Note: the PDK is modified. The flow below ran on IHP SG13G2 with a modified .lib file, in which the cells' delays, pin capacitances and power were randomly rescaled. The results are therefore not those of the original IHP SG13G2. The other PDK files (.lef, .gds, wire RC) are unchanged.

**config.mk**
```make
export PLATFORM = ihp-sg13g2
export DESIGN_NAME = demux_stream_flat
export DESIGN_NICKNAME = d
export VERILOG_FILES = /design/src/rtl/demux_stream_if.sv /design/src/rtl/demux_stream.sv /design/src/flat_wrapper.sv
export SDC_FILE = /design/constraint.sdc
export NUM_CORES = 1
export LEC_CHECK = 0
export BUFFER_PORTS_ARGS = -buffer_cell sg13g2_buf_2
export CORE_MARGIN = 20
export CORE_UTILIZATION = 50
export DETAILED_ROUTE_END_ITERATION = 10
export LIB_FILES = /design/modified/sg13g2_stdcell_typ_1p20V_25C.lib
export PLACE_DENSITY = 0.81
export SYNTH_ARGS = -nofsm -noshare
export SYNTH_HDL_FRONTEND = slang
export SYNTH_SLANG_ARGS = --single-unit
```
**constraint.sdc**
```tcl
create_clock -name clk -period 2.08 [get_ports clk]
set_input_delay 0.312 -clock clk [delete_from_list [all_inputs] [get_ports clk]]
set_output_delay 0.312 -clock clk [all_outputs]
set_load 0.01 [all_outputs]
```
**src/rtl/demux_stream_if.sv**
```systemverilog
// Stream demultiplexer bus: one producer side (D/S/B with valid/ready) and
// N_OUT consumer channels packed into Y/Y_valid/Y_ready, plus drop error pulse.
interface demux_stream_if #(
    parameter int WIDTH = 8,
    parameter int N_OUT = 4,
    parameter int SEL_W = $clog2(N_OUT)
);
    logic [WIDTH-1:0]       D;
    logic                   D_valid;
    logic                   D_ready;
    logic [SEL_W-1:0]       S;
    logic                   B;
    logic [N_OUT*WIDTH-1:0] Y;
    logic [N_OUT-1:0]       Y_valid;
    logic [N_OUT-1:0]       Y_ready;
    logic                   err;

    // Producer/consumer environment view
    modport master (
        output D, D_valid, S, B, Y_ready,
        input  D_ready, Y, Y_valid, err
    );

    // Demultiplexer view
    modport slave (
        input  D, D_valid, S, B, Y_ready,
        output D_ready, Y, Y_valid, err
    );
endinterface

```
**src/rtl/demux_stream.sv**
```systemverilog
// 1-to-N_OUT stream demultiplexer with one registered output slot per channel,
// per-channel valid/ready handshake, broadcast mode and a dropped-word error pulse.
module demux_stream #(
    parameter int WIDTH = 8,
    parameter int N_OUT = 4
) (
    input  logic           clk,
    input  logic           rst_n,
    demux_stream_if.slave  bus
);
    localparam int SEL_W = $clog2(N_OUT);
    // One extra bit so N_OUT itself is representable for the range compare
    localparam logic [SEL_W:0] N_LIM = N_OUT[SEL_W:0];

    logic [WIDTH-1:0] y_data [N_OUT];
    logic [N_OUT-1:0] y_valid;
    logic             err_q;

    logic [N_OUT-1:0] free;
    logic [N_OUT-1:0] pop;
    logic [N_OUT-1:0] load;
    logic             sel_ok;
    logic             ready;
    logic             xfer;

    // Channel slot availability, pops and the input-side ready decision
    always_comb begin
        free   = ~y_valid | bus.Y_ready;
        pop    = y_valid & bus.Y_ready;
        sel_ok = ({1'b0, bus.S} < N_LIM);
        ready  = 1'b0;
        if (rst_n) begin
            if (bus.B)
                ready = &free;
            else if (sel_ok)
                ready = free[bus.S];
            else
                ready = 1'b1;
        end
        xfer = bus.D_valid & ready;
    end

    // Per-channel load strobes: broadcast hits all, otherwise the selected one
    always_comb begin
        load = '0;
        for (int unsigned i = 0; i < N_OUT; i++) begin
            load[i] = xfer & (bus.B | (sel_ok & (bus.S == SEL_W'(i))));
        end
    end

    // Channel output registers; a load on the same edge as a pop keeps valid high
    always_ff @(posedge clk or negedge rst_n) begin
        if (!rst_n) begin
            y_valid <= '0;
            for (int unsigned i = 0; i < N_OUT; i++) begin
                y_data[i] <= '0;
            end
        end else begin
            for (int unsigned i = 0; i < N_OUT; i++) begin
                if (load[i]) begin
                    y_data[i]  <= bus.D;
                    y_valid[i] <= 1'b1;
                end else if (pop[i]) begin
                    y_valid[i] <= 1'b0;
                end
            end
        end
    end

    // Error pulse for a word accepted with an out-of-range select and no broadcast
    always_ff @(posedge clk or negedge rst_n) begin
        if (!rst_n)
            err_q <= 1'b0;
        else
            err_q <= xfer & ~bus.B & ~sel_ok;
    end

    // Pack channel slots onto the flat output bus
    always_comb begin
        bus.Y = '0;
        for (int unsigned i = 0; i < N_OUT; i++) begin
            bus.Y[i*WIDTH +: WIDTH] = y_data[i];
        end
        bus.Y_valid = y_valid;
        bus.D_ready = ready;
        bus.err     = err_q;
    end
endmodule

```
**src/flat_wrapper.sv**
```systemverilog
// flat-port wrapper written by rule: the top's interface ports become plain ports
module demux_stream_flat 
#(
    parameter int WIDTH = 8,
    parameter int N_OUT = 4
)
  (clk, rst_n, bus_D, bus_D_valid, bus_S, bus_B, bus_Y_ready, bus_D_ready, bus_Y, bus_Y_valid, bus_err);
  demux_stream_if #(.WIDTH(WIDTH), .N_OUT(N_OUT)) bus_i ();
  input  logic clk;
  input  logic rst_n;
  input wire logic [$bits(bus_i.D)-1:0] bus_D;
  input wire logic [$bits(bus_i.D_valid)-1:0] bus_D_valid;
  input wire logic [$bits(bus_i.S)-1:0] bus_S;
  input wire logic [$bits(bus_i.B)-1:0] bus_B;
  input wire logic [$bits(bus_i.Y_ready)-1:0] bus_Y_ready;
  output wire logic [$bits(bus_i.D_ready)-1:0] bus_D_ready;
  output wire logic [$bits(bus_i.Y)-1:0] bus_Y;
  output wire logic [$bits(bus_i.Y_valid)-1:0] bus_Y_valid;
  output wire logic [$bits(bus_i.err)-1:0] bus_err;
  assign bus_i.D = bus_D;
  assign bus_i.D_valid = bus_D_valid;
  assign bus_i.S = bus_S;
  assign bus_i.B = bus_B;
  assign bus_i.Y_ready = bus_Y_ready;
  assign bus_D_ready = bus_i.D_ready;
  assign bus_Y = bus_i.Y;
  assign bus_Y_valid = bus_i.Y_valid;
  assign bus_err = bus_i.err;
  demux_stream #(.WIDTH(WIDTH), .N_OUT(N_OUT)) u_core (.clk(clk), .rst_n(rst_n), .bus(bus_i));
endmodule
```
**ihp-sg13g2_excerpts/config.mk**
```make
# Some lines of ihp-sg13g2/config.mk
# A value set with ?= is a default, which the design's own settings replace.
export DONT_USE_CELLS += \
sg13g2_lgcp_1 \
sg13g2_sighold \
sg13g2_slgcp_1 \
sg13g2_dfrbp_2
export MIN_ROUTING_LAYER    ?= Metal2
export MAX_ROUTING_LAYER    ?= Metal5
```
**ihp-sg13g2_excerpts/tech.lef**
```lef
# Some lines of ihp-sg13g2/lef/sg13g2_tech.lef
LAYER Metal2
  TYPE ROUTING ;
  DIRECTION VERTICAL ;
  PITCH 0.48 ;
  WIDTH 0.20 ;
END Metal2
LAYER Metal3
  TYPE ROUTING ;
  DIRECTION HORIZONTAL ;
  PITCH 0.42 ;
  WIDTH 0.20 ;
END Metal3
LAYER Metal4
  TYPE ROUTING ;
  DIRECTION VERTICAL ;
  PITCH 0.48 ;
  WIDTH 0.20 ;
END Metal4
LAYER Metal5
  TYPE ROUTING ;
  DIRECTION HORIZONTAL ;
  PITCH 0.42 ;
  WIDTH 0.20 ;
END Metal5
# Some lines of ihp-sg13g2/lef/sg13g2_stdcell.lef
SITE CoreSite
  CLASS CORE ;
  SIZE 0.48 BY 3.78 ;
END CoreSite
```
**ihp-sg13g2_excerpts/setRC.tcl**
```tcl
# Some lines of ihp-sg13g2/setRC.tcl
# Resistance in kohm and capacitance in pF, per um of wire. Final timing uses extracted values instead.
set_layer_rc -layer Metal2 -resistance 2.53519E-03 -capacitance 1.69121E-04
set_layer_rc -layer Metal3 -resistance 1.54329E-03 -capacitance 1.82832E-04
set_layer_rc -layer Metal4 -resistance 6.31424E-04 -capacitance 1.66454E-04
set_layer_rc -layer Metal5 -resistance 6.84051E-04 -capacitance 8.57431E-05
set_wire_rc -signal -resistance 2.07259E-03 -capacitance 1.73072E-04
set_wire_rc -clock -resistance 2.48603E-03 -capacitance 1.44812E-04
```
**ihp-sg13g2_excerpts/modified/cells.lib**
```liberty
/* modified .lib (not the original values) */
/* Excerpt of the modified library that the flow read. It holds, for a selection of cell families,
   the type with the most total area after synthesis (run 1). Some cells of the worst setup path
   after layout (run 1) are included. Delay tables are given for some arcs of that path, cut to the
   rows and columns near its slews and loads. Further tables are examples, with their first few
   index points only. Other cells, attributes and tables are omitted. */
/* /design/modified/sg13g2_stdcell_typ_1p20V_25C.lib (modified) */
library (sg13g2_stdcell_typ_1p20V_25C) {
  delay_model : table_lookup;
  capacitive_load_unit (1,pf);
  leakage_power_unit : "1pW";
  time_unit : "1ns";
  voltage_unit : "1V";
  nom_voltage : 1.2;
  power_lut_template (POWER_7x7ds1) {
    variable_1 : input_transition_time;
    variable_2 : total_output_net_capacitance;
  }
  lu_table_template (TIMING_DELAY_7x7ds1) {
    variable_1 : input_net_transition;
    variable_2 : total_output_net_capacitance;
  }
  power_lut_template (passive_POWER_7x1ds1) {
    variable_1 : input_transition_time;
  }
  cell (sg13g2_a21oi_1) {
    area : 9.072;
    cell_leakage_power : 119.056;
    pin (Y) {
      direction : "output";
      function : "!((A1*A2)+B1)";
      max_capacitance : 0.3;
      timing () {
        related_pin : "A1";
        timing_sense : negative_unate;
        timing_type : combinational;
        cell_rise (TIMING_DELAY_7x7ds1) {
          index_1 ("0.0186, 0.0966, 0.174");
          index_2 ("0.001, 0.0234, 0.039");
          values ( \
            "0.050663, 0.192999, 0.290235", \
            "0.0784596, 0.228055, 0.325749", \
            "0.0936755, 0.257528, 0.356465" \
          );
        }
      }
    }
    pin (A1) {
      direction : "input";
      capacitance : 0.00394824;
      rise_capacitance : 0.00391156;
      fall_capacitance : 0.00398492;
    }
    pin (A2) {
      direction : "input";
      capacitance : 0.00399483;
      rise_capacitance : 0.00405552;
      fall_capacitance : 0.00393414;
    }
    pin (B1) {
      direction : "input";
      capacitance : 0.00377056;
      rise_capacitance : 0.00386293;
      fall_capacitance : 0.0036782;
    }
  }
  cell (sg13g2_and2_1) {
    area : 9.072;
    pin (X) {
      direction : "output";
      function : "(A*B)";
      max_capacitance : 0.3;
      timing () {
        related_pin : "A";
        timing_sense : positive_unate;
        timing_type : combinational;
        cell_rise (TIMING_DELAY_7x7ds1) {
          index_1 ("0.0966, 0.174");
          index_2 ("0.001, 0.0234");
          values ( \
            "0.145761, 0.249003", \
            "0.177024, 0.281489" \
          );
        }
      }
    }
    pin (A) {
      direction : "input";
      capacitance : 0.00315277;
      rise_capacitance : 0.00315502;
      fall_capacitance : 0.00315052;
    }
    pin (B) {
      direction : "input";
      capacitance : 0.00314479;
      rise_capacitance : 0.00321098;
      fall_capacitance : 0.0030786;
    }
  }
  cell (sg13g2_and4_2) {
    area : 16.3296;
    cell_leakage_power : 211.019;
    pin (X) {
      direction : "output";
      function : "(A*B*C*D)";
      max_capacitance : 0.6;
    }
    pin (A) {
      direction : "input";
      capacitance : 0.00294335;
      rise_capacitance : 0.00293254;
      fall_capacitance : 0.00295418;
    }
    pin (B) {
      direction : "input";
      capacitance : 0.0030908;
      rise_capacitance : 0.00313933;
      fall_capacitance : 0.00304228;
    }
    pin (C) {
      direction : "input";
      capacitance : 0.00308808;
      rise_capacitance : 0.0031481;
      fall_capacitance : 0.00302807;
    }
    pin (D) {
      direction : "input";
      capacitance : 0.0030964;
      rise_capacitance : 0.00316809;
      fall_capacitance : 0.00302472;
    }
  }
  cell (sg13g2_buf_2) {
    area : 9.072;
    pin (X) {
      direction : "output";
      function : "A";
      max_capacitance : 0.6;
      timing () {
        related_pin : "A";
        timing_sense : positive_unate;
        timing_type : combinational;
        cell_rise (TIMING_DELAY_7x7ds1) {
          index_1 ("0.0186, 0.0966");
          index_2 ("0.001, 0.0468, 0.078");
          values ( \
            "0.0981195, 0.220854, 0.297442", \
            "0.16364, 0.288265, 0.36477" \
          );
        }
      }
    }
    pin (A) {
      direction : "input";
      capacitance : 0.00377173;
      rise_capacitance : 0.00383472;
      fall_capacitance : 0.00370875;
    }
  }
  cell (sg13g2_buf_4) {
    area : 14.5152;
    cell_leakage_power : 236.148;
    pin (X) {
      direction : "output";
      function : "A";
      max_capacitance : 1.2;
      internal_power () {
        related_pin : "A";
        rise_power (POWER_7x7ds1) {
          index_1 ("0.0186, 0.0966");
          index_2 ("0.001, 0.0936, 0.156");
          values ( \
            "0.0215262, 0.0236514, 0.0238206", \
            "0.0212108, 0.022693, 0.0230592" \
          );
        }
      }
    }
    pin (A) {
      direction : "input";
      capacitance : 0.0053311;
      rise_capacitance : 0.00555725;
      fall_capacitance : 0.00510496;
    }
  }
  cell (sg13g2_dfrbpq_1) {
    area : 48.9888;
    cell_leakage_power : 597.304;
    pin (Q) {
      direction : "output";
      function : "IQ";
      max_capacitance : 0.3;
    }
    pin (CLK) {
      direction : "input";
      capacitance : 0.00357289;
      rise_capacitance : 0.00383046;
      fall_capacitance : 0.00327238;
      internal_power () {
        rise_power (passive_POWER_7x1ds1) {
          index_1 ("0.0186, 0.0966");
          values ( \
            "0.0184482, 0.017803" \
          );
        }
      }
    }
    pin (D) {
      direction : "input";
      capacitance : 0.00183131;
      rise_capacitance : 0.00181829;
      fall_capacitance : 0.00184434;
    }
    pin (RESET_B) {
      direction : "input";
      capacitance : 0.00656179;
      rise_capacitance : 0.0065746;
      fall_capacitance : 0.00655111;
    }
    ff (IQ,IQN) {
      clear : "RESET_B'";
      clocked_on : "CLK";
      next_state : "D";
    }
  }
  cell (sg13g2_dfrbpq_2) {
    area : 50.8032;
    pin (Q) {
      direction : "output";
      function : "IQ";
      max_capacitance : 0.6;
      timing () {
        related_pin : "CLK";
        timing_sense : non_unate;
        timing_type : rising_edge;
        cell_fall (TIMING_DELAY_7x7ds1) {
          index_1 ("0.0186, 0.0966");
          index_2 ("0.001, 0.0468");
          values ( \
            "0.186812, 0.256669", \
            "0.228898, 0.298675" \
          );
        }
      }
    }
    pin (CLK) {
      direction : "input";
      capacitance : 0.00358499;
      rise_capacitance : 0.003843;
      fall_capacitance : 0.00328397;
    }
    pin (D) {
      direction : "input";
      capacitance : 0.00183603;
      rise_capacitance : 0.0018232;
      fall_capacitance : 0.00184888;
    }
    pin (RESET_B) {
      direction : "input";
      capacitance : 0.00661863;
      rise_capacitance : 0.00663199;
      fall_capacitance : 0.0066075;
    }
    ff (IQ,IQN) {
      clear : "RESET_B'";
      clocked_on : "CLK";
      next_state : "D";
    }
  }
  cell (sg13g2_inv_1) {
    area : 5.4432;
    cell_leakage_power : 87.5744;
    pin (Y) {
      direction : "output";
      function : "!(A)";
      max_capacitance : 0.3;
      timing () {
        related_pin : "A";
        timing_sense : negative_unate;
        timing_type : combinational;
        cell_rise (TIMING_DELAY_7x7ds1) {
          index_1 ("0.0186, 0.0966, 0.174");
          index_2 ("0.001, 0.0234, 0.039");
          values ( \
            "0.0250889, 0.103574, 0.156327", \
            "0.0485967, 0.155402, 0.210257", \
            "0.0603403, 0.196457, 0.257709" \
          );
        }
      }
    }
    pin (A) {
      direction : "input";
      capacitance : 0.00398576;
      rise_capacitance : 0.00405769;
      fall_capacitance : 0.00391384;
    }
  }
  cell (sg13g2_mux2_1) {
    area : 18.144;
    cell_leakage_power : 169.974;
    pin (X) {
      direction : "output";
      function : "(!S*A0)+(S*A1)";
      max_capacitance : 0.3;
      timing () {
        related_pin : "A0";
        timing_sense : positive_unate;
        timing_type : combinational;
        cell_rise (TIMING_DELAY_7x7ds1) {
          index_1 ("0.0186, 0.0966, 0.174");
          index_2 ("0.001, 0.0234");
          values ( \
            "0.132196, 0.250364", \
            "0.191621, 0.310345", \
            "0.232058, 0.352277" \
          );
        }
      }
      internal_power () {
        related_pin : "S";
        rise_power (POWER_7x7ds1) {
          index_1 ("0.0186, 0.0966, 0.174");
          index_2 ("0.001, 0.0234");
          values ( \
            "0.0157028, 0.0163613", \
            "0.0155448, 0.0161698", \
            "0.0154908, 0.0159934" \
          );
        }
      }
    }
    pin (A0) {
      direction : "input";
      capacitance : 0.00275274;
      rise_capacitance : 0.00279478;
      fall_capacitance : 0.0027107;
    }
    pin (A1) {
      direction : "input";
      capacitance : 0.00285576;
      rise_capacitance : 0.00289763;
      fall_capacitance : 0.0028139;
    }
    pin (S) {
      direction : "input";
      capacitance : 0.00499981;
      rise_capacitance : 0.00504562;
      fall_capacitance : 0.00495399;
    }
  }
  cell (sg13g2_nand2b_1) {
    area : 9.072;
    cell_leakage_power : 142.766;
    pin (Y) {
      direction : "output";
      function : "!(!A_N*B)";
      max_capacitance : 0.3;
      timing () {
        related_pin : "A_N";
        timing_sense : positive_unate;
        timing_type : combinational;
        cell_rise (TIMING_DELAY_7x7ds1) {
          index_1 ("0.0186, 0.0966");
          index_2 ("0.001, 0.0234, 0.039");
          values ( \
            "0.0729259, 0.164588, 0.225518", \
            "0.119618, 0.212079, 0.27327" \
          );
        }
      }
    }
    pin (A_N) {
      direction : "input";
      capacitance : 0.00271304;
      rise_capacitance : 0.00274924;
      fall_capacitance : 0.00267683;
    }
    pin (B) {
      direction : "input";
      capacitance : 0.0036607;
      rise_capacitance : 0.00380389;
      fall_capacitance : 0.00351752;
    }
  }
  cell (sg13g2_nor2b_2) {
    area : 12.7008;
    cell_leakage_power : 293.502;
    pin (Y) {
      direction : "output";
      function : "!(A+!B_N)";
      max_capacitance : 0.6;
      timing () {
        related_pin : "B_N";
        timing_sense : positive_unate;
        timing_type : combinational;
        cell_fall (TIMING_DELAY_7x7ds1) {
          index_1 ("0.0186, 0.0966");
          index_2 ("0.001, 0.0468, 0.078");
          values ( \
            "0.0966684, 0.179092, 0.22895", \
            "0.147439, 0.231311, 0.281263" \
          );
        }
      }
    }
    pin (A) {
      direction : "input";
      capacitance : 0.00612538;
      rise_capacitance : 0.00629422;
      fall_capacitance : 0.00595656;
    }
    pin (B_N) {
      direction : "input";
      capacitance : 0.00289491;
      rise_capacitance : 0.00294302;
      fall_capacitance : 0.00284679;
    }
  }
  cell (sg13g2_o21ai_1) {
    area : 9.072;
    cell_leakage_power : 83.5824;
    pin (Y) {
      direction : "output";
      function : "!((A1+A2)*B1)";
      max_capacitance : 0.3;
      timing () {
        related_pin : "A1";
        timing_sense : negative_unate;
        timing_type : combinational;
        cell_rise (TIMING_DELAY_7x7ds1) {
          index_1 ("0.0186, 0.0966");
          index_2 ("0.001, 0.0234");
          values ( \
            "0.098257, 0.328732", \
            "0.140162, 0.376367" \
          );
        }
      }
    }
    pin (A1) {
      direction : "input";
      capacitance : 0.00333783;
      rise_capacitance : 0.00342954;
      fall_capacitance : 0.00324613;
    }
    pin (A2) {
      direction : "input";
      capacitance : 0.00330719;
      rise_capacitance : 0.00349226;
      fall_capacitance : 0.00312212;
    }
    pin (B1) {
      direction : "input";
      capacitance : 0.00317753;
      rise_capacitance : 0.00326662;
      fall_capacitance : 0.00308844;
    }
  }
  cell (sg13g2_or2_1) {
    area : 9.072;
    cell_leakage_power : 117.193;
    pin (X) {
      direction : "output";
      function : "(A+B)";
      max_capacitance : 0.3;
      timing () {
        related_pin : "A";
        timing_sense : positive_unate;
        timing_type : combinational;
        cell_rise (TIMING_DELAY_7x7ds1) {
          index_1 ("0.0186, 0.0966, 0.174");
          index_2 ("0.001, 0.0234, 0.039");
          values ( \
            "0.062567, 0.135799, 0.184009", \
            "0.103819, 0.177631, 0.225901", \
            "0.130422, 0.205199, 0.253423" \
          );
        }
      }
    }
    pin (A) {
      direction : "input";
      capacitance : 0.00306125;
      rise_capacitance : 0.00304953;
      fall_capacitance : 0.00307296;
    }
    pin (B) {
      direction : "input";
      capacitance : 0.00284843;
      rise_capacitance : 0.00291271;
      fall_capacitance : 0.00278413;
    }
  }
  cell (sg13g2_tielo) {
    area : 7.2576;
    cell_leakage_power : 48.0138;
    pin (L_LO) {
      direction : "output";
      function : "0";
    }
  }
}
```
The following results are with the modified .lib, not the original.
==> Word level (Yosys, flattened, before mapping) <==
Cells that the tools add are included.
{ "totals": {"wordCells": 42, "ff_bits": 36} }
{ "op_classes": {"bitwise": 12, "reduce_logical": 6, "magnitude_cmp": 1, "eq_ne": 3, "muxes": 12} }
{ "ops": {"columns": ["cell", "n"], "rows": [
  ["$mux W1", 11],
  ["$reduce_bool A2 Y1", 4],
  ["$and A1 B1 Y1", 5],
  ["$and A4 B4 Y4", 1],
  ["$eq A2 B2 Y1 const B", 2],
  ["$not A4 Y4", 1],
  ["$or A1 B1 Y1", 4],
  ["$or A4 B4 Y4", 1],
  ["$reduce_and A4 Y1", 1],
  ["$lt A2 B3 Y1 const B", 1],
  ["$bmux W1 S2", 1],
  ["$eq A2 B1 Y1 const B", 1],
  ["$logic_not A2 Y1", 1]
]} }

==> Longest topological paths before layout <==
Gate-level depths: netlist (run 1).
{ "depth": {"depth_word": 9, "depth_mapped": 6} }

==> Least setup slack after synthesis (run 1) <==
OpenSTA, ideal clock, no wires.
{ "synth_timing": {"path_type": "input port to flip-flop", "start": "in bus_S[0]", "end": "reg u_core.y_data (netlist bit u_core.bus.Y[24])", "stages": 6, "setup_time_ns": 0.146, "t_arrival_ns": 1.643, "path_slack_ns": 0.291, "path_cell_list": "nor2b_2 -> o21ai_1 -> and4_2 -> and4_1 -> buf_8 -> mux2_1"} }
{ "synth_between": {"elab_chain_cells": 6, "elab_cells_between_ends": 8, "cone_classes": "eq/ne (1); mux (4); bitwise (3)"} }
{ "synth_lines": {"columns": ["item", "line", "source"], "rows": [
  ["from (decl)", "flat_wrapper.sv:13", "input wire logic [$bits(bus_i.S)-1:0] bus_S;"],
  ["$bmux W1 S2", "demux_stream.sv:36", "ready = free[bus.S];"],
  ["$mux W1 (not written as such)", "demux_stream.sv:36", null],
  ["$mux W1", "demux_stream.sv:33", "if (bus.B)"],
  ["$mux W1", "demux_stream.sv:32", "if (rst_n) begin"],
  ["$and A1 B1 Y1", "demux_stream.sv:40", "xfer = bus.D_valid & ready;"],
  ["$and A1 B1 Y1 (*)", "demux_stream.sv:47", "load[i] = xfer & (bus.B | (sel_ok & (bus.S == SEL_W'(i))));"],
  ["to (signal, indexed assignment)", "demux_stream.sv:61", "y_data[i] <= bus.D;"],
  ["to (decl)", "demux_stream.sv:15", "logic [WIDTH-1:0] y_data [N_OUT];"]
]} }
Mark *: on every way between the ends. The rest lies on a longest branch, timed or not. The select of a mux whose other input is x is not followed.
A chain may end at the register's enable or synchronous reset.

==> Final worst setup path (run 1) <==
{ "layout_timing": {"start": "reg u_core.y_valid[3] (netlist: u_core.bus.Y_valid[3])", "end": "out bus_D_ready"} }
{ "layout_between": {"elab_chain_cells": 6, "elab_cells_between_ends": 7, "cone_classes": "mux (4); bitwise (2); reduce/logical (1)"} }
{ "layout_lines": {"columns": ["item", "line", "source"], "rows": [
  ["from (decl)", "demux_stream.sv:16", "logic [N_OUT-1:0] y_valid;"],
  ["from (signal assigned)", "demux_stream.sv:54", "y_valid <= '0;"],
  ["from (signal, indexed assignment)", "demux_stream.sv:62", "y_valid[i] <= 1'b1;"],
  ["from (signal, indexed assignment)", "demux_stream.sv:64", "y_valid[i] <= 1'b0;"],
  ["$not A4 Y4 (*)", "demux_stream.sv:28", "free = ~y_valid | bus.Y_ready;"],
  ["$or A4 B4 Y4 (*)", "demux_stream.sv:28", null],
  ["$bmux W1 S2", "demux_stream.sv:36", null],
  ["$mux W1 (not written as such)", "demux_stream.sv:36", null],
  ["$mux W1 (*)", "demux_stream.sv:33", null],
  ["$mux W1 (*)", "demux_stream.sv:32", null],
  ["to (decl)", "flat_wrapper.sv:16", "output wire logic [$bits(bus_i.D_ready)-1:0] bus_D_ready;"]
]} }
Marks and branches as above.

==> Cells and area after synthesis (run 1), for the excerpt's cell types <==
{ "synth_cell_usage": {"columns": ["lib_cell", "n", "area_um2"], "rows": [
  ["dfrbpq_1", 36, 1763.6],
  ["mux2_1", 32, 580.6],
  ["buf_4", 3, 43.5],
  ["nor2b_2", 3, 38.1],
  ["nand2b_1", 4, 36.3],
  ["a21oi_1", 2, 18.1],
  ["o21ai_1", 2, 18.1],
  ["or2_1", 2, 18.1],
  ["and4_2", 1, 16.3],
  ["inv_1", 2, 10.9],
  ["and2_1", 1, 9.1],
  ["tielo", 1, 7.3],
  ["types not in the excerpt (10)", 14, 148.8],
  ["total", 103, 2708.9]
]} }

==> Worst setup path after layout (run 1), arc by arc <==
With extracted wires. A load is pins plus wire; the timer also models wire resistance, so a delay can differ from the table's value at that load.
{ "layout_path_start": {"path_type": "flip-flop to output port", "launch_clk_at_ns": 0.4665} }
{ "layout_path_arcs": {"columns": ["lib_cell", "pins", "edge_in_out", "input_wire_delay_ns", "input_slew_ns", "fanout", "output_load_pF", "cell_delay_ns", "out_arrival_ns"], "rows": [
  ["dfrbpq_2", "CLK->Q", "rise->fall", 0.0000, 0.0834, 2, 0.0102, 0.2358, 0.7023],
  ["nor2b_2", "B_N->Y", "fall->fall", 0.0001, 0.0329, 3, 0.0129, 0.1274, 0.8298],
  ["o21ai_1", "A1->Y", "fall->rise", 0.0001, 0.0506, 1, 0.0035, 0.1410, 0.9709],
  ["and4_2", "A->X", "rise->rise", 0.0000, 0.1115, 5, 0.0253, 0.3440, 1.3150],
  ["and2_1", "A->X", "rise->rise", 0.0003, 0.1253, 1, 0.0052, 0.1768, 1.4920],
  ["buf_2", "A->X", "rise->rise", 0.0000, 0.0549, 1, 0.0122, 0.1588, 1.6508]
]} }
{ "layout_path_end": {"t_arrival_ns": 1.6510, "t_required_ns": 1.7680, "path_slack_ns": 0.1170} }

The following results are with the modified .lib, not the original.
==> impl_metrics.yaml, run 1 <==
global_routing:
  grt_usage_pct: 6.14
  grt_max_degree: 9
  overflow: 0
  antenna_found_initial: 0
  grt_pass1_vias: 1113
  grt_first_pass_wirelength_um: 8110
timing:
  timing.final.crit_share_pct: 94.4
  max_freq_ghz: 0.509
  grt_setup_unrepaired: "yes"
  hold-worst-slack_ns: 0.132
  fanout_violations: 0
  final.setup.worst_slack_ns: 0.117
  slew_headroom_pct: 81.9
  final-hold-violation-count: 0
  fin_skew_ns: 0.00551
  slew_viol_final: 0
  tightest_slew_ns: 0.453
  setup_viol: 0
  fin_crit_ns: 1.96
logic_synthesis:
  postSynthCellCount: 103
  synth_most_common_cell: "dfrbpq_1"
  synth_cell_type_count: 22
  yosysTopAreaCell: "dfrbpq_1"
  synth.yosys.seq_area_share_pct: 65.1
  synth_top_cell_area_share_pct: 65.1
  ys_ff_latch: 36
  synth_nets: 121
  yosysWarnings: 1
  synthTopCellsByCount: "dfrbpq_1, mux2_1, nand2b_1, buf_4, nor2b_2"
  synth.avg_cell_area_um2: 26.3
  synth_area_um2: 2710
  synth_ff_type: "dfrbpq_1"
  ys_top_cells_by_area: "dfrbpq_1, mux2_1, buf_4"
floorplanning:
  ioPinCount: 56
  die_y_um: 114
  coreArea_um2: 5000
  dieArea_um2: 12900
  dieWidth_um: 114
  nWellTaps: 0
  initial_core_util_pct: 54.2
  row_count: 18
placed_design:
  place_area_um2: 3230
  place_congestion: 0.504
  dp_worst_setup_slack_ns: -0.0866
  port_buffers: 54
  place_hpwl_um: 4480
routing:
  routed_wl_um: 5520
  ant_nets: 0
  dr.pass1.iters: 4
  num_vias: 1028
  drc: 0
  drt_iter0_markers: 64
  wire_per_inst_um: 30.3
  avgViaCountPerCell: 5.65
worst_setup_path:
  cp_max_fo: 5
  path_class: "reg2out"
  end_kind: "output port"
  required_ns: 1.77
  crit_arrival_ns: 1.65
  r2r_setup_slack_ns: 0.21
  cp-start-kind: "flip-flop"
layout:
  syn_to_final_growth_pct: 26.7
  drive_gt1_share_pct: 43.4
  antennaDiodeCount: 0
  postLayoutCoreUtil_pct: 68.7
  final_area_um2: 3430
  nets: 198
  fill_cells: 234
pwr:
  peakVddDrop_uv: 8540
  p_total_mw: 2.89
  p_leak_nw: 105
  powerDensity_nw_per_um2: 843
run_status:
  status: "complete, no violations"
min_path:
  min_path_type: "in2reg"
cts:
  cts-root-buf: "buf_4"
  cts-buffers-inserted: 9
  cts_hold_buf: 0
  htreeDepth: 3
  clock_latency_ns: 0.47
  cts.clk_slew.worst_paths_ns: 0.08
  cts_buffer_depth: 2
  cts_tree: "done"
  cts_sinks: 36
flow_run:
  cap_violations: 0
==> cells by family after synthesis <==
group / Yosys count / synth area share (%)
AND/OR/NAND/NOR: 22 / 8.24
flip-flops: 36 / 65.1
buffers and inverters: 7 / 3.15
multiplexers: 32 / 21.4
AO/OA/AOI/OAI: 5 / 1.81
other: 1 / 0.268
==> metal layers <==
layer / wire length [µm] / global-route usage [%]
Metal2: 3170 / 16.5
Metal3: 2290 / 9.01
Metal4: 52 / 0
Metal5: 0 / 0
==> path summary, 6_finish.rpt <==
kind	startpoint	to	depth (start not counted)
worst max-delay path	u_core.bus.Y_valid[3]$_DFFE_PN0P_	bus_D_ready	5
worst min-delay path	bus_Y_ready[1]	u_core.bus.Y_valid[1]$_DFFE_PN0P_	3
worst max register to register	u_core.bus.Y_valid[3]$_DFFE_PN0P_	u_core.bus.Y[30]$_DFFE_PN0P_	6
worst min register to register	u_core.bus.Y_valid[2]$_DFFE_PN0P_	u_core.bus.Y_valid[2]$_DFFE_PN0P_	2
max in group asynchronous	rst_n	u_core.bus.Y[6]$_DFFE_PN0P_	3
min in group asynchronous	rst_n	u_core.bus.Y[30]$_DFFE_PN0P_	2
==> what timing repair did <==
| action | in CTS | in global routing |
|---|---|---|
| setup buffers | 0 | 3 |
| gates resized for setup | 0 | 5 |
| setup endpoints to repair | 0 | 5 |
==> critical path: stages (launching register included) <==
cell	delay, ns
dfrbpq_2	0.24
nor2b_2	0.13
o21ai_1	0.14
and4_2	0.34
and2_1	0.18
buf_2	0.16
==> through the flow <==
| step | std cells | TNS (ns) |
|---|---|---|
| 2_1_floorplan | 103 | 0 |
| 3_3_place_gp | 166 | 0 |
| 3_5_place_dp | 166 | -1.44 |
| 4_1_cts | 179 | 0 |
| 5_1_grt | 182 | -0.0304 |
| 6_report | 182 | 0 |
==> area by class of cell <==
class	count	area, µm²	share of cell area (%)
flip-flops and latches	36	1770	51.6
clock buffers	13	167	4.87
repair buffers	71	617	18.0
inverters	2	10.9	0.317
multi-input cells	59	860	25.1
tie cells	1	7.26	0.212
==> registers in the layout, summed over array words and instances (netlist names) <==
register	count
u_core.bus.Y_valid	4
u_core.bus.Y	32
==> layout by cell type (no fill, tap or decap) <==
master	n
nand2b_1	4
nand4_1	2
buf_2	60
tielo	1
or2_2	1
and4_1	1
mux2_1	32
and4_2	1
nand3_1	2
nor2_1	1
dfrbpq_2	3
or2_1	2
nand2_1	2
dfrbpq_1	33
and2_1	1
o21ai_1	2
a21oi_1	2
buf_4	9
a21o_1	1
nor2b_2	5
buf_1	15
inv_1	2
==> power breakdown <==
group | total [mW] | switching, mW | internal [mW]
registers | 2.01 | 0.0707 | 1.94
clock network | 0.423 | 0.190 | 0.233
logic | 0.461 | 0.162 | 0.299
No activity file was read; power rests on OpenSTA's default activity.
==> run 2: changes to the inputs <==
clock period = 1.95 ns   (was 2.08 ns; I/O delays follow)
The following results are with the modified .lib, not the original.
==> impl_metrics.yaml, run 2 (synthesis gave the netlist of run 1 again) <==
floorplanning:
  ioPinCount: 56
  nWellTaps: 0
  dieWidth_um: 114
  row_count: 18
  dieArea_um2: 12900
  die_y_um: 114
  initial_core_util_pct: 54.2
  coreArea_um2: 5000
layout:
  antennaDiodeCount: 0
  fill_cells: 215
  nets: 202
  final_common_cell: "buf_2"
  layout_common_cells: "buf_2, dfrbpq_1, mux2_1"
  drive_gt1_share_pct: 45.7
  largest_register_ffs: 32
  final_area_um2: 3520
  syn_to_final_growth_pct: 30.0
routing:
  avgViaCountPerCell: 5.52
  drc: 0
  ant_nets: 0
  drt_iter0_markers: 49
  wire_per_inst_um: 30.6
  dr.pass1.iters: 4
  num_vias: 1026
  routed_wl_um: 5690
placed_design:
  port_buffers: 54
  place_hpwl_um: 4470
  place_area_um2: 3300
  place_congestion: 0.499
timing:
  fin_crit_ns: 1.96
  setup_viol: 3
  max_freq_ghz: 0.510
  fanout_violations: 0
  final-hold-violation-count: 0
  slew_viol_final: 0
  hold-worst-slack_ns: 0.120
  grt_setup_unrepaired: "yes"
  slew_headroom_pct: 81.7
  timing.final.crit_share_pct: 101
  tightest_slew_ns: 0.458
  final.setup.worst_slack_ns: -0.0102
  fin_skew_ns: 0.0135
global_routing:
  overflow: 0
  grt_usage_pct: 6.42
  antenna_found_initial: 0
  grt_max_degree: 9
  grt_first_pass_wirelength_um: 8500
  grt_pass1_vias: 1150
worst_setup_path:
  end_kind: "output port"
  crit_arrival_ns: 1.67
  path_class: "reg2out"
  cp_max_fo: 5
  cp-start-kind: "flip-flop"
  required_ns: 1.66
cts:
  cts_buffer_depth: 2
  clock_latency_ns: 0.47
  cts-root-buf: "buf_4"
  cts-buffers-inserted: 9
  cts_tree: "done"
  cts.clk_slew.worst_paths_ns: 0.09
  cts_sinks: 36
  htreeDepth: 3
min_path:
  min_path_type: "in2reg"
pwr:
  p_leak_nw: 104
  peakVddDrop_uv: 5170
  powerDensity_nw_per_um2: 881
run_status:
  status: "complete, but fails checks"
  violations: "negative setup slack"
flow_run:
  cap_violations: 0
==> run 2: cell count changes in the layout (fill, tap and decap cells not counted) <==
cell      delta
buf_2        +2
buf_1        -4
buf_4        +4
dfrbpq_2     -2
dfrbpq_1     +2
buf_8        +2
==> run 2: final cells by class <==
| cell class | count | area (µm²) | share of cell area (%) |
|---|---|---|---|
| Clock buffer | 13 | 167 | 4.74 |
| Inverter | 2 | 10.9 | 0.309 |
| Multi-Input combinational cell | 59 | 860 | 24.4 |
| Sequential cell | 36 | 1770 | 50.1 |
| Tie cell | 1 | 7.26 | 0.206 |
| Timing Repair Buffer | 75 | 711 | 20.2 |
==> run 2: final timing paths <==
kind / endpoint / slack, ns / start / cells past startpoint
min in group asynchronous: u_core.bus.Y[26]$_DFFE_PN0P_ / 0.37 / rst_n / 2
max in group asynchronous: u_core.bus.Y[28]$_DFFE_PN0P_ / 0.98 / rst_n / 3
setup / recovery: bus_D_ready / -0.01 / u_core.bus.Y_valid[3]$_DFFE_PN0P_ / 5
hold / removal: u_core.bus.Y_valid[1]$_DFFE_PN0P_ / 0.12 / bus_Y_ready[1] / 3
hold reg to reg: u_core.bus.Y[28]$_DFFE_PN0P_ / 0.45 / u_core.bus.Y[28]$_DFFE_PN0P_ / 1
setup reg to reg: u_core.bus.Y[26]$_DFFE_PN0P_ / -0.01 / u_core.bus.Y_valid[3]$_DFFE_PN0P_ / 6
==> run 2: per-layer routing <==
layer	wire length (µm)	GRT usage [%]	part of all wire, %	vias to the layer above
Metal3	2360	9.26	41	20
Metal5	0	0	0	-
Metal4	133	0.303	2.3	0
Metal2	3200	17.2	56	457
Metal1	-	-	-	549
==> run 2: worst max-delay path: stages (launching register included) <==
cell and delay [ns]:
dfrbpq_2 0.24, nor2b_2 0.13, o21ai_1 0.15, and4_2 0.34, and2_1 0.17, buf_2 0.16
==> run 2: power by group <==
part | internal [mW] | switching [mW]
clock network | 0.249 | 0.210
registers | 2.06 | 0.0739
logic | 0.329 | 0.175
total | 2.64 | 0.459
==> run 2: metrics by stage <==
stage,total power [mW],util [%],worst slack (ns),setup TNS [ns],std cells
after floorplan,2.41,-,0.180,0,103
after global placement,2.66,66.1,-0.0803,-1.04,171
after detailed placement,2.68,66.1,-0.190,-3.96,171
after CTS,3.11,69.8,-0.0167,-0.0167,186
after global routing,3.18,70.5,-0.122,-1.77,186
final,3.10,70.5,-0.0102,-0.0185,186
==> run 2: what timing repair did <==
action,CTS,global route
cloned,0,0
setup endpoints to repair,2,25
resized for setup,1,4
setup buffers,2,0
pin swaps,2,2
hold buffers,0,0
==> run 3: changes to the inputs <==
ABC_AREA = 1   (was unset)
CORE_UTILIZATION = 51   (was 50)
PLACE_DENSITY = 0.8   (was 0.81)
The following results are with the modified .lib, not the original.
==> impl_metrics.yaml, run 3 <==
worst_setup_path:
  cp_max_fo: 3
  end_kind: "output port"
  crit_arrival_ns: 1.54
  cp-start-kind: "flip-flop"
  r2r_setup_slack_ns: 0.19
  required_ns: 1.66
  path_class: "reg2out"
  reg2reg_depth: 8
global_routing:
  use_metal2_pct: 15.9
  grt_pass1_vias: 1581
  groute.layer.metal3.usage_pct: 12.1
  antenna_found_initial: 0
  overflow: 0
  gr-usage-metal4_pct: 0
  grt_first_pass_wirelength_um: 10300
  grt_usage_pct: 6.90
  grt-busiest-layer: "Metal2"
  grt_max_degree: 9
layout:
  nets: 282
  syn_to_final_growth_pct: 25.2
  largest_register_ffs: 32
  antennaDiodeCount: 0
  fill_cells: 275
  instances_no_fill: 266
  drive_gt1_share_pct: 33.8
  layout_common_cells: "buf_2, nor2_1, a21oi_1, dfrbpq_1, nor3_1"
  final_common_cell: "buf_2"
pwr:
  peakVddDrop_uv: 7550
  comb_power_share_pct: 14.9
  intPower_mw: 2.48
  powerDensity_nw_per_um2: 783
  p_leak_nw: 116
  power_frac_seq_pct: 69.9
  p_sw_uw: 502
  clkPwrFrac_pct: 15.1
  p_total_mw: 2.98
  netSwitchingFraction_pct: 16.8
logic_synthesis:
  yosysWarnings: 1
  synth_cell_type_count: 21
  synthSimpleGateAreaFrac_pct: 23.4
  synth_comb_area_leader: "simple AND/OR/NAND/NOR gates"
  synth_nets: 200
  synth_most_common_cell: "nor2_1"
  postSynthCellCount: 182
  synth_compound_area_share_pct: 12.1
  yosysTopAreaCell: "dfrbpq_1"
  synth_ff_type: "dfrbpq_1"
  synth_top_cell_area_share_pct: 58.0
  synth.yosys.seq_area_share_pct: 58.0
  synth_xor_area_share_pct: 0
  synthTopCellsByCount: "nor2_1, dfrbpq_1, a21oi_1, nor3_1, inv_1"
  synth_mux_area_share_pct: 0
  synth.avg_cell_area_um2: 16.7
  synth_area_um2: 3040
  ys_top_cells_by_area: "dfrbpq_1, a21oi_1, nor3_1"
  ys_ff_latch: 36
timing:
  setup_viol: 0
  timing.final.crit_share_pct: 93.8
  slew_viol_final: 0
  grt_setup_unrepaired: "yes"
  tightest_slew_ns: 0.466
  fin_crit_ns: 1.83
  fanout_violations: 0
  max_freq_ghz: 0.547
  slew_headroom_pct: 81.4
  fin_skew_ns: 0.00968
  final-hold-violation-count: 0
routing:
  drt-metal2-wl_um: 3240
  wl_metal4_um: 215
  wire_per_inst_um: 25.3
  routed_wl_um: 6730
  drc: 0
  num_vias: 1536
  wl_metal3_um: 3270
  ant_nets: 0
  avgViaCountPerCell: 5.77
  dr.pass1.iters: 4
  drt_iter0_markers: 99
placed_design:
  place_hpwl_um: 5280
  place_congestion: 0.559
  port_buffers: 54
  place_inst: 252
cts:
  cts-buffers-inserted: 9
  cts_tree: "done"
  htreeDepth: 3
  clock_latency_ns: 0.47
  cts_buffer_depth: 2
  cts.clk_slew.worst_paths_ns: 0.08
  cts_sinks: 36
  cts-root-buf: "buf_4"
floorplanning:
  ioPinCount: 56
  coreArea_um2: 5520
  nWellTaps: 0
  row_count: 19
  dieWidth_um: 117
  die_y_um: 117
  dieArea_um2: 13700
  initial_core_util_pct: 55.1
flow_run:
  cap_violations: 0
min_path:
  min_path_type: "in2reg"
  worstHoldPathCells: 3
run_status:
  status: "complete, no violations"
run 3: cell types whose count changed in the layout (fill, tap and decap cells not counted), moves of 3 or more:
| cell | previous run | this run |
|---|---|---|
| buf_1 | 11 | 21 |
| nand2_2 | 0 | 3 |
| inv_1 | 2 | 8 |
| a21oi_1 | 2 | 33 |
| mux2_1 | 32 | 0 |
| buf_4 | 13 | 10 |
| nor2_1 | 1 | 35 |
| nor2_2 | 0 | 3 |
| nor3_1 | 0 | 32 |
| nor2b_2 | 5 | 1 |
| inv_2 | 0 | 3 |
run 3: power groups by stage:
stage	Combinational, mW	Sequential [mW]	Clock [mW]
floorplan	0.175	2.13	0
global placement	0.438	2.12	0
detailed placement	0.448	2.12	0
CTS	0.449	2.08	0.461
global route	0.490	2.09	0.493
finish	0.445	2.09	0.452
run 3: path summary, 6_finish.rpt:
check,to,from
setup / recovery,bus_D_ready,u_core.bus.Y_valid[0]$_DFFE_PN0P_
hold / removal,u_core.bus.Y_valid[2]$_DFFE_PN0P_,bus_Y_ready[2]
setup reg to reg,u_core.bus.Y[1]$_DFFE_PN0P_,u_core.bus.Y_valid[0]$_DFFE_PN0P_
hold reg to reg,u_core.bus.Y[10]$_DFFE_PN0P_,u_core.bus.Y[10]$_DFFE_PN0P_
max in group asynchronous,u_core.bus.Y[23]$_DFFE_PN0P_,rst_n
min in group asynchronous,u_core.bus.Y[1]$_DFFE_PN0P_,rst_n
run 3: layout make-up:
| type | count | area (µm²) | share of cell area, % |
|---|---|---|---|
| repair buffers | 81 | 702 | 18.4 |
| multi-input cells | 124 | 1100 | 28.8 |
| inverters | 11 | 65.3 | 1.72 |
| clock buffers | 13 | 167 | 4.38 |
| flip-flops and latches | 36 | 1770 | 46.5 |
| tie cells | 1 | 7.26 | 0.191 |
run 3: cell families (layout without fill, tap and decap cells):
kind of cell / Yosys count / count (layout)
AND/OR/NAND/NOR: 85 / 85
AO/OA/AOI/OAI: 39 / 39
flip-flops: 36 / 36
buffers and inverters: 21 / 105
other: 1 / 1
run 3: per-stage QoR:
stage,util [%],TNS (ns),area (µm²),hold WS (ns),worst slack [ns]
finish,69.0,0,3810,0.101,0.122
global route,69.0,-0.00618,3810,0.0757,-0.00618
CTS,68.5,0,3780,0.109,0.0474
detailed placement,65.5,-1.29,3610,0.341,-0.109
global placement,65.5,-0.101,3610,0.336,-0.0148
floorplan,-,0,3040,0.349,0.205
run 3: repair_timing:
action                     4_1_cts  5_1_grt
setup endpoints to repair        0        4
hold buffers                     0        0
setup buffers                    0        1
gates resized for setup          0        8
run 3: layer usage:
metal   vias up  part of all wire [%]
Metal2      702                    48
Metal5        -                     0
Metal1      804                     -
Metal4        0                   3.2
Metal3       30                    49
run 3: critical path: stages, from the launching register on:
cell,delay [ns]
dfrbpq_2,0.24
inv_2,0.04
nor2_2,0.05
a21oi_2,0.08
nand3_1,0.19
buf_1,0.20
nor2_2,0.09
buf_2,0.17
